===== config.mk =====
export PLATFORM = ihp-sg13g2
export DESIGN_NAME = adder_result_queue
export DESIGN_NICKNAME = d
export VERILOG_FILES = /design/src/rtl/adder_result_queue_pkg.sv /design/src/rtl/adder_result_queue_result_fifo.sv /design/src/rtl/adder_result_queue.sv
export SDC_FILE = /design/constraint.sdc
export NUM_CORES = 1
export LEC_CHECK = 0
export BUFFER_PORTS_ARGS = -buffer_cell sg13g2_buf_2
export CELL_PAD_IN_SITES_DETAIL_PLACEMENT = 1
export CELL_PAD_IN_SITES_GLOBAL_PLACEMENT = 2
export CORE_MARGIN = 17
export CORE_UTILIZATION = 41
export DETAILED_ROUTE_END_ITERATION = 10
export GPL_ROUTABILITY_DRIVEN = 0
export PLACE_DENSITY_LB_ADDON = 0.1
export SLEW_MARGIN = 20
export SYNTH_ARGS = -nofsm -noshare
export SYNTH_HDL_FRONTEND = slang
export SYNTH_HIERARCHICAL = 1
export SYNTH_SLANG_ARGS = --single-unit

===== constraint.sdc =====
create_clock -name clk -period 1 [get_ports clk]
set_input_delay 0.1 -clock clk [delete_from_list [all_inputs] [get_ports clk]]
set_output_delay 0.1 -clock clk [all_outputs]
set_load 0.05 [all_outputs]

===== src/rtl/adder_result_queue_pkg.sv =====
// Shared adder/ALU definitions for the SB_MAC16 32-bit adder and the queue that
// collects its results.
package adder_result_queue_pkg;

  localparam int XLEN        = 32;
  localparam int ADD_LATENCY = 1;  // SB_MAC16 adder with its input registers enabled
  localparam int RQ_TAG_W    = 5;
  localparam int RQ_DEPTH    = 4;

  // Bits needed to hold any count from 0 to n inclusive.
  function automatic int cnt_w(input int n);
    return $clog2(n + 1);
  endfunction

endpackage


===== src/rtl/adder_result_queue_result_fifo.sv =====
// In-order, first-word fall-through FIFO of DEPTH x DW bits held in plain
// registers. Full/empty come from the entry count, so pointers simply wrap.
module result_fifo
  import adder_result_queue_pkg::*;
#(
  parameter int DEPTH = RQ_DEPTH,
  parameter int DW    = XLEN + RQ_TAG_W
) (
  input  logic                       clk,
  input  logic                       reset,
  input  logic                       clear,
  input  logic                       push,
  input  logic [DW-1:0]              wdata,
  input  logic                       pop,
  output logic [DW-1:0]              rdata,
  output logic [$clog2(DEPTH+1)-1:0] occupancy
);

  localparam int PW = $clog2(DEPTH);
  localparam int OW = cnt_w(DEPTH);

  logic [DW-1:0] mem_r [DEPTH];
  logic [PW-1:0] wr_ptr_r;
  logic [PW-1:0] rd_ptr_r;
  logic [OW-1:0] count_r;
  logic          full_s;
  logic          empty_s;
  logic          push_s;
  logic          pop_s;

  assign full_s  = (count_r == OW'(DEPTH));
  assign empty_s = (count_r == '0);
  assign push_s  = push && !full_s && !clear;
  assign pop_s   = pop && !empty_s && !clear;

  // Entry storage; no reset needed since only the pointers decide what is live.
  always_ff @(posedge clk) begin
    if (push_s) begin
      mem_r[wr_ptr_r] <= wdata;
    end
  end

  // Pointers and entry count.
  always_ff @(posedge clk) begin
    if (reset || clear) begin
      wr_ptr_r <= '0;
      rd_ptr_r <= '0;
      count_r  <= '0;
    end else begin
      if (push_s) begin
        wr_ptr_r <= wr_ptr_r + PW'(1);
      end
      if (pop_s) begin
        rd_ptr_r <= rd_ptr_r + PW'(1);
      end
      count_r <= count_r + OW'(push_s) - OW'(pop_s);
    end
  end

  assign rdata     = mem_r[rd_ptr_r];
  assign occupancy = count_r;

endmodule


===== src/rtl/adder_result_queue.sv =====
// Tracks operations inside the SB_MAC16 adder and queues each sum with its tag,
// in issue order, behind a credit-based issue_ready so every sum finds a free slot.
module adder_result_queue
  import adder_result_queue_pkg::*;
#(
  parameter int WIDTH   = XLEN,
  parameter int LATENCY = ADD_LATENCY,
  parameter int DEPTH   = RQ_DEPTH,
  parameter int TAG_W   = RQ_TAG_W
) (
  input  logic                         clk,
  input  logic                         reset,
  input  logic                         issue_valid,
  input  logic [TAG_W-1:0]             issue_tag,
  output logic                         issue_ready,
  input  logic [WIDTH-1:0]             sum_in,
  input  logic                         flush,
  output logic                         res_valid,
  output logic [WIDTH-1:0]             res_data,
  output logic [TAG_W-1:0]             res_tag,
  input  logic                         res_ready,
  output logic [$clog2(DEPTH+1)-1:0]   occupancy,
  output logic [$clog2(LATENCY+1)-1:0] inflight,
  output logic                         overflow_err
);

  localparam int OW = cnt_w(DEPTH);
  localparam int IW = cnt_w(LATENCY);
  localparam int CW = OW + IW;

  logic [LATENCY-1:0]     stage_valid_r;
  logic [TAG_W-1:0]       stage_tag_r [LATENCY];
  logic [IW-1:0]          inflight_r;
  logic                   overflow_r;
  logic                   accept_s;
  logic                   arrive_s;
  logic                   pop_s;
  logic [CW-1:0]          credit_used_s;
  logic [WIDTH+TAG_W-1:0] head_s;

  // Credit counts both queued results and sums still inside the adder.
  assign credit_used_s = CW'(occupancy) + CW'(inflight_r);
  assign issue_ready   = (credit_used_s < CW'(DEPTH));
  assign accept_s      = issue_valid && issue_ready && !flush;
  assign arrive_s      = stage_valid_r[LATENCY-1];
  assign res_valid     = (occupancy != '0);
  assign pop_s         = res_valid && res_ready;

  // Delay-line valid bits; clearing them makes sums of flushed ops invisible.
  always_ff @(posedge clk) begin
    if (reset || flush) begin
      stage_valid_r <= '0;
    end else begin
      stage_valid_r[0] <= accept_s;
      for (int i = 1; i < LATENCY; i++) begin
        stage_valid_r[i] <= stage_valid_r[i-1];
      end
    end
  end

  // Delay-line tags, qualified by the valid bits above.
  always_ff @(posedge clk) begin
    stage_tag_r[0] <= issue_tag;
    for (int i = 1; i < LATENCY; i++) begin
      stage_tag_r[i] <= stage_tag_r[i-1];
    end
  end

  // Operations currently inside the adder.
  always_ff @(posedge clk) begin
    if (reset || flush) begin
      inflight_r <= '0;
    end else begin
      inflight_r <= inflight_r + IW'(accept_s) - IW'(arrive_s);
    end
  end

  // Sticky overflow; survives flush, only reset clears it.
  always_ff @(posedge clk) begin
    if (reset) begin
      overflow_r <= 1'b0;
    end else if (issue_valid && !issue_ready) begin
      overflow_r <= 1'b1;
    end else begin
      overflow_r <= overflow_r;
    end
  end

  result_fifo #(
    .DEPTH (DEPTH),
    .DW    (WIDTH + TAG_W)
  ) u_result_fifo (
    .clk       (clk),
    .reset     (reset),
    .clear     (flush),
    .push      (arrive_s),
    .wdata     ({stage_tag_r[LATENCY-1], sum_in}),
    .pop       (pop_s),
    .rdata     (head_s),
    .occupancy (occupancy)
  );

  // Head fields read as zero while the queue is empty.
  always_comb begin
    res_data = '0;
    res_tag  = '0;
    if (res_valid) begin
      res_data = head_s[WIDTH-1:0];
      res_tag  = head_s[WIDTH +: TAG_W];
    end else begin
      res_data = '0;
      res_tag  = '0;
    end
  end

  assign inflight     = inflight_r;
  assign overflow_err = overflow_r;

endmodule


-- After elaboration in Yosys (flattened, before gate mapping)
Memories as Yosys holds them, arrays and structs flattened. A register that Yosys moved wholly into a read port is not among the register bits.
Index checks and enable logic that the tools add are counted.
- memories kept: 2
- bits in registers: 10
- output and inout bits: 44
- logic and storage cells: 38
- RAM bits: 153
- bits of input ports: 42
- reduce and logical (&&, ||, !) cells: 15
- muxes and demuxes: 6
- $add $sub $neg: 7
- eq/ne operators: 1
- $lt $le $gt $ge: 1
- memory list (name ; depth ; width ; read ports ; clocked after Yosys merged registers in ; write ports ; line ; RTL):
    u_result_fifo.mem_r ; 4 ; 37 ; 1 ; 1 ; 1 ; adder_result_queue_result_fifo.sv:22 ; logic [DW-1:0] mem_r [DEPTH];
    stage_tag_r ; 1 ; 5 ; 1 ; 0 ; 1 ; adder_result_queue.sv:32 ; logic [TAG_W-1:0] stage_tag_r [LATENCY];
- operator list (operator ; number):
    $mux W32 ; 1
    $logic_and A1 B1 Y1 ; 8
    $mux W5 ; 1
    $add A2 B1 Y2 const B ; 2
    $add A3 B1 Y4 ; 1
    $logic_not A1 Y1 ; 4
    $lt A4 B3 Y1 const B ; 1
    $mux W2 ; 2
    $add A3 B1 Y3 ; 1
    $eq A3 B3 Y1 const B ; 1
    $logic_not A3 Y1 ; 1
    $reduce_bool A3 Y1 ; 1
    $sub A3 B1 Y3 ; 1
    $mux W1 ; 2
    $add A1 B1 Y1 ; 1
    $logic_or A1 B1 Y1 ; 1
    $sub A1 B1 Y1 ; 1

-- Depth between registers and ports, before layout
Gate-level depths: netlist of run 1.
- depth after elaboration: 6
- mapped depth: 8

-- By module
The synthesis of run 1 kept the hierarchy.
- modules (own cells, without submodules) (module ; area each (sq um) ; cells an instance ; instances ; sequential area each (sq um)):
    result_fifo ; 13085.4 ; 422 ; 1 ; 7691.2
    adder_result_queue ; 938.0 ; 65 ; 1 ; 391.9

-- Least setup slack after synthesis of run 1
OpenSTA, ideal clock, no wires.
- path kind: flip-flop to flip-flop
- start point: register u_result_fifo.count_r[0], in the netlist u_result_fifo/occupancy[0]
- end point: register u_result_fifo.count_r[0], in the netlist u_result_fifo/occupancy[0]
- data required time: 0.875 ns
- setup time: 0.125 ns
- buffers on the path: 2
- period minus slack after synthesis: 1.332 ns
- data arrival time: 1.207 ns
- stages on the path, launching flop included: 9
- slack: -0.332 ns
- cell sequence: dfrbpq_1 nor3_2 buf_2 nor2b_1 buf_1 mux2_1 nor2_1 or3_2 a21oi_1
- elaborated cells between the ends (all ways): 12
- RTL lines (what ; line ; RTL):
    from (decl) ; adder_result_queue_result_fifo.sv:25 ; logic [OW-1:0] count_r;
    from (signal assigned) ; adder_result_queue_result_fifo.sv:56 ; count_r <= count_r + OW'(push_s) - OW'(pop_s);
    $reduce_bool A3 Y1 ; adder_result_queue.sv:46 ; assign res_valid = (occupancy != '0);
    $logic_and A1 B1 Y1 ; adder_result_queue.sv:47 ; assign pop_s = res_valid && res_ready;
    named net pop_s ; adder_result_queue.sv:37 ; logic pop_s;
    $logic_and A1 B1 Y1 (2 in a row) ; adder_result_queue_result_fifo.sv:34 ; assign pop_s = pop && !empty_s && !clear;
    $sub A3 B1 Y3 ; adder_result_queue_result_fifo.sv:56 ;
The timed path passes the listed nets, and every way through them passes these cells.
A chain may end at the register's enable or synchronous reset.

==> results of run 1 <==
cell usage in the layout (no fill, tap or decap), types with 3 or more instances in the layout:
| cell | count |
|---|---|
| sg13g2_o21ai_1 | 3 |
| sg13g2_buf_1 | 25 |
| sg13g2_nor2b_2 | 41 |
| sg13g2_dfrbpq_1 | 160 |
| sg13g2_buf_8 | 89 |
| sg13g2_xnor2_1 | 4 |
| sg13g2_dlygate4sd3_1 | 39 |
| sg13g2_nor2_1 | 5 |
| sg13g2_mux2_2 | 8 |
| sg13g2_nand3_1 | 6 |
| sg13g2_mux4_1 | 37 |
| sg13g2_tiehi | 165 |
| sg13g2_buf_2 | 57 |
| sg13g2_inv_1 | 10 |
| sg13g2_buf_4 | 6 |
| sg13g2_a21oi_1 | 4 |
| sg13g2_buf_16 | 67 |
| sg13g2_mux2_1 | 142 |
| sg13g2_dfrbpq_2 | 5 |
| sg13g2_a21oi_2 | 5 |
metrics by stage:
step	setup WS [ps]	area [um^2]
after detailed placement	-119	16400
final	-318	21200
after global routing	-375	21200
after CTS	-343	20200
after global placement	-71.4	16400
after floorplan	-119	15400
final timing paths:
kind | start | to | slack, ps | cells past startpoint
worst min-delay path | flush | arrive_s | 120 | 4
worst max-delay path | register | res_data[2] | -320 | 4
worst min register to register | u_result_fifo/mem_r[3][29] | u_result_fifo/mem_r[3][29] | 320 | 1
worst max register to register | u_result_fifo/occupancy[0] | u_result_fifo/mem_r[1][0] | -220 | 9
cell usage after synthesis (all sizes together):
cell      n
dfrbpq  165
mux2    150
nor2b    43
mux4     37
buf      35
a21oi     9
nor2      7
inv       6
nand3     6
xnor2     4
nand2b    3
o21ai     3
nand2     2
nand3b    2
nor3      2
or2       2
or3       2
tiehi     2
a21o      1
a22oi     1
and3      1
and4      1
nand4     1
nor4      1
xor2      1
flip-flops by register name (all words and copies together) (netlist names), named ones only:
register,count
u_result_fifo/wr_ptr_r,2
inflight,1
stage_tag_r,5
u_result_fifo/rd_ptr_r,2
u_result_fifo/mem_r,148
arrive_s,1
overflow_err,1
u_result_fifo/occupancy,3
final cells by class:
cell class	count	area, um^2	area share [%]
clock buffer	49	1500	7.11
clock inverter	5	27.2	0.129
inverter	6	45.4	0.214
multi-input combinational	279	5250	24.8
sequential	165	8090	38.2
tie	165	1200	5.66
timing repair buffer	234	5060	23.9
per-layer routing:
layer   up-vias  global-route usage [%]  routed length, um
Metal3       31                    11.3              11000
Metal1     2613                       -                  -
Metal2     2241                    18.7              15900
Metal4        0                       0                135
Metal5        -                       0                  0
worst max-delay path: stages (launching register included):
cell and delay, ps:
sg13g2_dfrbpq_2 210, sg13g2_buf_4 150, sg13g2_mux4_1 260, sg13g2_nor2b_2 90, sg13g2_buf_2 130
power by group through the flow:
stage	Clock, mW	Sequential, mW	Combinational (mW)
after floorplan	0	9.68	0.864
after global placement	0	9.72	1.01
after detailed placement	0	9.74	1.03
after CTS	7.02	9.67	1.18
after global routing	7.31	9.69	1.28
final	6.93	9.67	1.20
repair_timing:
| action | in CTS | in global routing |
|---|---|---|
| gates resized for setup | 176 | 60 |
| endpoints found under the setup margin | 184 | 199 |
| pin swaps | 9 | 19 |
| endpoints found under the hold margin | 135 | 0 |
| setup buffers | 20 | 30 |
| hold buffers | 39 | 0 |
logic make-up after synthesis:
group / share of synthesized area [%]
XOR/XNOR: 0.518
buffers and inverters: 6.25
multiplexers: 29.6
flip-flops: 57.6
AND/OR/NAND/NOR: 4.94
other: 0.104
AO/OA/AOI/OAI: 0.983
==> results.toml, run 1 <==
[finish]
layout-area-overhead-vs-synth_pct = 51.0
fin_util_pct = 63.3
nNetsFinal = 942
num_antenna_cells = 0
post_layout_nonfiller_instances = 903
layout-drive-gt1-share_pct = 32.0
fillers = 1748

[timing]
max-slew-margin-rel_pct = 90.6
slew_violations = 0
rsz0062_at_grt = "true"
final_critical_path_setup_slack_ps = -318
number_of_max_fanout_violations_in_the_final_report = 1
setup_viol = 196
fmax_ghz = 0.759
setup_total_negative_slack_ps = -38740
min_period_over_period_pct = 132
hold_slack_ps = 119
post-route-min-period_ps = 1320
hold_viol_final = 0
clock_skew_ps = 3.85
max_slew.worst_pin.slew_ps = 237

[floorplanning]
taps = 0
floorplan.initialDensity_pct = 41.9
die_w_um = 219
fp.dieArea_um2 = 47900
die_ht_um = 219
num_io_pins = 86
core.rowCount = 48
floorplan.core_area_um2 = 33400

[route]
drt-vias-per-instance = 5.41
number_of_design_rule_violations_left_after_detail_routing = 0
vias = 4885
drtAntennaViolNets = 0
drtIter0Drc = 145
wirelength_um = 27100
detailed_router_iteration_count_before_antenna_repair = 4
routedWlPerCell_um = 30.0

[clock_network]
clk_path_buf_depth = 3
h-tree-depth = 5
clock-sinks = 165
path_clk_slew_ps = 30
numCtsBuffers = 49
cts_tree = "built"
clk-insertion-delay-late_ps = 370
cts.root.buffer_cell = "sg13g2_buf_8"

[placement]
dp.final_hpwl_um = 18500
placedCellCount = 766
numPortBuffers = 85

[global_routing]
wire_length_of_the_first_global_routing_pass_um = 40300
largest_net_degree_at_the_start_of_global_routing = 17
antenna_found_initial = 0
first_global_vias = 5540
grt_overflow_total = 0
globalRouteTotalUtil_pct = 7.31

[critical_path]
critical_path_arrival_ps = 1220
cp-start-kind = "register"
cp_max_fo = 5
worst_setup_path_end_kind = "output port"
required_ps = 900
crit_type = "reg2out"

[synthesis]
synth.ff_latch_count = 165
synth_cell_type_count = 34
synthCells = 487
synth-seq-area-share_pct = 57.6
post_synth_instance_area_um2 = 14000
synth_top_cells_by_area = "sg13g2_dfrbpq_1 (58%), sg13g2_mux2_1 (18%), sg13g2_mux4_1 (10%), sg13g2_buf_16 (3.6%), sg13g2_nor2b_1 (2.8%)"
synthDominantCellAreaShare_pct = 57.6
synth_area_per_cell_um2 = 28.8
yosys_warning_total = 4
post-synth-top-area-cell = "sg13g2_dfrbpq_1"

[job]
maxCapViolCount = 0

[pwr]
power_per_cell_area_nw_per_um2 = 841
cell_internal_pwr_mw = 15.2
static-leakage-power_nw = 928
comb_power_share_pct = 6.7
totalPowerFinal_mw = 17.8
seqPwrFrac_pct = 54.3
p_sw_share_pct = 14.9
power.switching_mw = 2.65
clock_power_share_pct = 38.9
vdd_ir_drop_max_uv = 13900

[min_path]
timing.hold.worst.class = "in2reg"

[outcome]
run_status = "finished, violations left"
failed_checks = "max-fanout violations, negative setup slack"
Note: power is estimated with default switching activity, not from simulation.
==> run 2, diff against run 1 <==
Settings changed: CORE_UTILIZATION 41 to 45.
Clock period 1 ns to 1.45 ns, I/O delays scaled along.
==> run 2 against run 1 <==
  * The flow finishes with violations (max-fanout violations)
  * Final cell count down 5.0%
  * Clock-buffer cell count unchanged
  * Non-clock buffer count is 45 lower
  * Cell area is 12% lower
  * First-iteration DRC count rose by 4.1%
  * Routed wire length shrank 10%
  * Critical path depth increased by 1
  * Sequential share of layout area up 5.2 points
  * Worst setup slack improved by 360 ps
  * Clock power is 31% lower
  * Utilization shrank 2.5 points
  * Via count down 5.2%
  * Critical path type unchanged
==> results.toml, run 2 (synthesis gave the netlist of run 1 again) <==
[critical_path]
regToRegStartpoint = "u_result_fifo/occupancy[2]"
required_ps = 1310
critical_path_arrival_ps = 1260
worstPathCellList = "buf_8, buf_16, mux4_1, nor2b_1, buf_4"
cp_max_fo = 8
timing.critical_path.buf_inv = 3
critical_path.max_stage_delay_ps = 230
cp-start-kind = "register"
crit_family = "buffers and inverters"
cp_slowest_cell = "sg13g2_dfrbpq_2"
crit_type = "reg2out"
worst_setup_path_end_kind = "output port"

[pwr]
p_sw_share_pct = 15.0
power.switching_mw = 1.83
power_per_cell_area_nw_per_um2 = 656
cell_internal_pwr_mw = 10.4
clock_power_share_pct = 39.2
comb_power_share_pct = 6.3
vdd_ir_drop_max_uv = 7720
static-leakage-power_nw = 843
seqPwrFrac_pct = 54.6

[timing]
setup_total_negative_slack_ps = 0
rsz0062_at_grt = "true"
setup_viol = 0
hold_slack_ps = 85.7
max-slew-margin-rel_pct = 89.2
hold_viol_final = 0
post-route-min-period_ps = 1400
fmax_ghz = 0.713
final_critical_path_setup_slack_ps = 46.8
min_period_over_period_pct = 96.8
clock_skew_ps = 4.74
max_slew.worst_pin.slew_ps = 272
slew_violations = 0
number_of_max_fanout_violations_in_the_final_report = 1

[finish]
nNetsFinal = 897
fin_util_pct = 60.8
finish.instance_area_um2 = 18600
final_cell_mix = "sg13g2_tiehi (165), sg13g2_dfrbpq_1 (160), sg13g2_mux2_1 (142)"
fillers = 1691
layout-drive-gt1-share_pct = 23.4
num_antenna_cells = 0
final_common_cell = "sg13g2_tiehi"
layout-area-overhead-vs-synth_pct = 32.8
largest_reg_flops = 148
register_name_with_the_most_flops = "u_result_fifo/mem_r"

[job]
maxCapViolCount = 0

[clock_network]
cts_tree = "built"
path_clk_slew_ps = 30
clk-insertion-delay-late_ps = 370
numCtsBuffers = 49
clk_path_buf_depth = 3
cts.root.buffer_cell = "sg13g2_buf_8"
clock-sinks = 165
h-tree-depth = 5

[placement]
dp.final_hpwl_um = 17300
numPortBuffers = 85
postPlaceCellArea_um2 = 15700
detailedPlace.worstSlack_ps = 131

[floorplanning]
num_io_pins = 86
core.rowCount = 46
taps = 0
die_w_um = 211
fp.dieArea_um2 = 44300
floorplan.core_area_um2 = 30600
die_ht_um = 211
floorplan.initialDensity_pct = 45.8

[global_routing]
globalRoutemetal3Util_pct = 12.0
grt_overflow_total = 0
antenna_found_initial = 0
metal2_track_utilization_from_global_routing_pct = 18.4
first_global_vias = 5463
globalRoutemetal4Util_pct = 0
globalRouteTotalUtil_pct = 7.42
largest_net_degree_at_the_start_of_global_routing = 17
wire_length_of_the_first_global_routing_pass_um = 37900
top_usage_layer = "Metal2"

[route]
drt-vias-per-instance = 5.40
detailed_router_iteration_count_before_antenna_repair = 4
number_of_design_rule_violations_left_after_detail_routing = 0
routedWlPerCell_um = 28.3
drtIter0Drc = 151
drtAntennaViolNets = 0
vias = 4629
wirelength_um = 24300

[outcome]
run_status = "finished, violations left"
failed_checks = "max-fanout violations"

[min_path]
timing.hold.worst.class = "in2reg"
min_from = "flush"
-- run 2: what timing repair did --
| action | in CTS | in global routing |
|---|---|---|
| hold buffers | 41 | 0 |
| setup buffers | 3 | 9 |
| pin swaps | 1 | 1 |
| resized for setup | 41 | 59 |
| endpoints found under the hold margin | 126 | 0 |
| endpoints found under the setup margin | 38 | 33 |
-- run 2: tightest hold or removal path, cell delays in order --
cell            delay (ps)
sg13g2_buf_2            80
sg13g2_nor3_1           50
sg13g2_o21ai_1          90
sg13g2_a21oi_1          50
-- run 2: layout make-up --
cell class / count / area [um^2] / share of cell area (%)
sequential: 165 / 8090 / 43.5
multi-input combinational: 279 / 5110 / 27.5
timing repair buffer: 189 / 2650 / 14.2
clock buffer: 49 / 1500 / 8.08
tie: 165 / 1200 / 6.43
inverter: 6 / 32.7 / 0.175
clock inverter: 5 / 27.2 / 0.146
-- run 2: path summary, 6_finish.rpt --
| path | to | slack [ps] | cells after the start |
|---|---|---|---|
| max | res_data[16] | 50 | 5 |
| min reg2reg | u_result_fifo/mem_r[2][22] | 320 | 1 |
| max reg2reg | u_result_fifo/occupancy[1] | 140 | 9 |
| min | u_result_fifo/occupancy[1] | 90 | 4 |
-- run 2: power by group through the flow --
stage               registers [mW]  clock network, mW  logic, mW
floorplan                     6.68                  0      0.535
global placement              6.71                  0      0.642
detailed placement            6.72                  0      0.650
CTS                           6.67               4.86      0.727
global route                  6.69               5.05      0.829
finish                        6.67               4.79      0.765
-- run 2: through the flow --
| step | total power, mW | std cells |
|---|---|---|
| 3_5_place_dp | 7.37 | 751 |
| 6_report | 12.2 | 858 |
| 2_1_floorplan | 7.21 | 650 |
| 4_1_cts | 12.3 | 849 |
| 3_3_place_gp | 7.35 | 751 |
| 5_1_grt | 12.6 | 858 |
-- run 2: per-layer routing --
metal	up-vias	routed length, um
Metal4	0	133
Metal2	2107	13500
Metal3	11	10700
Metal1	2511	-
Metal5	-	0
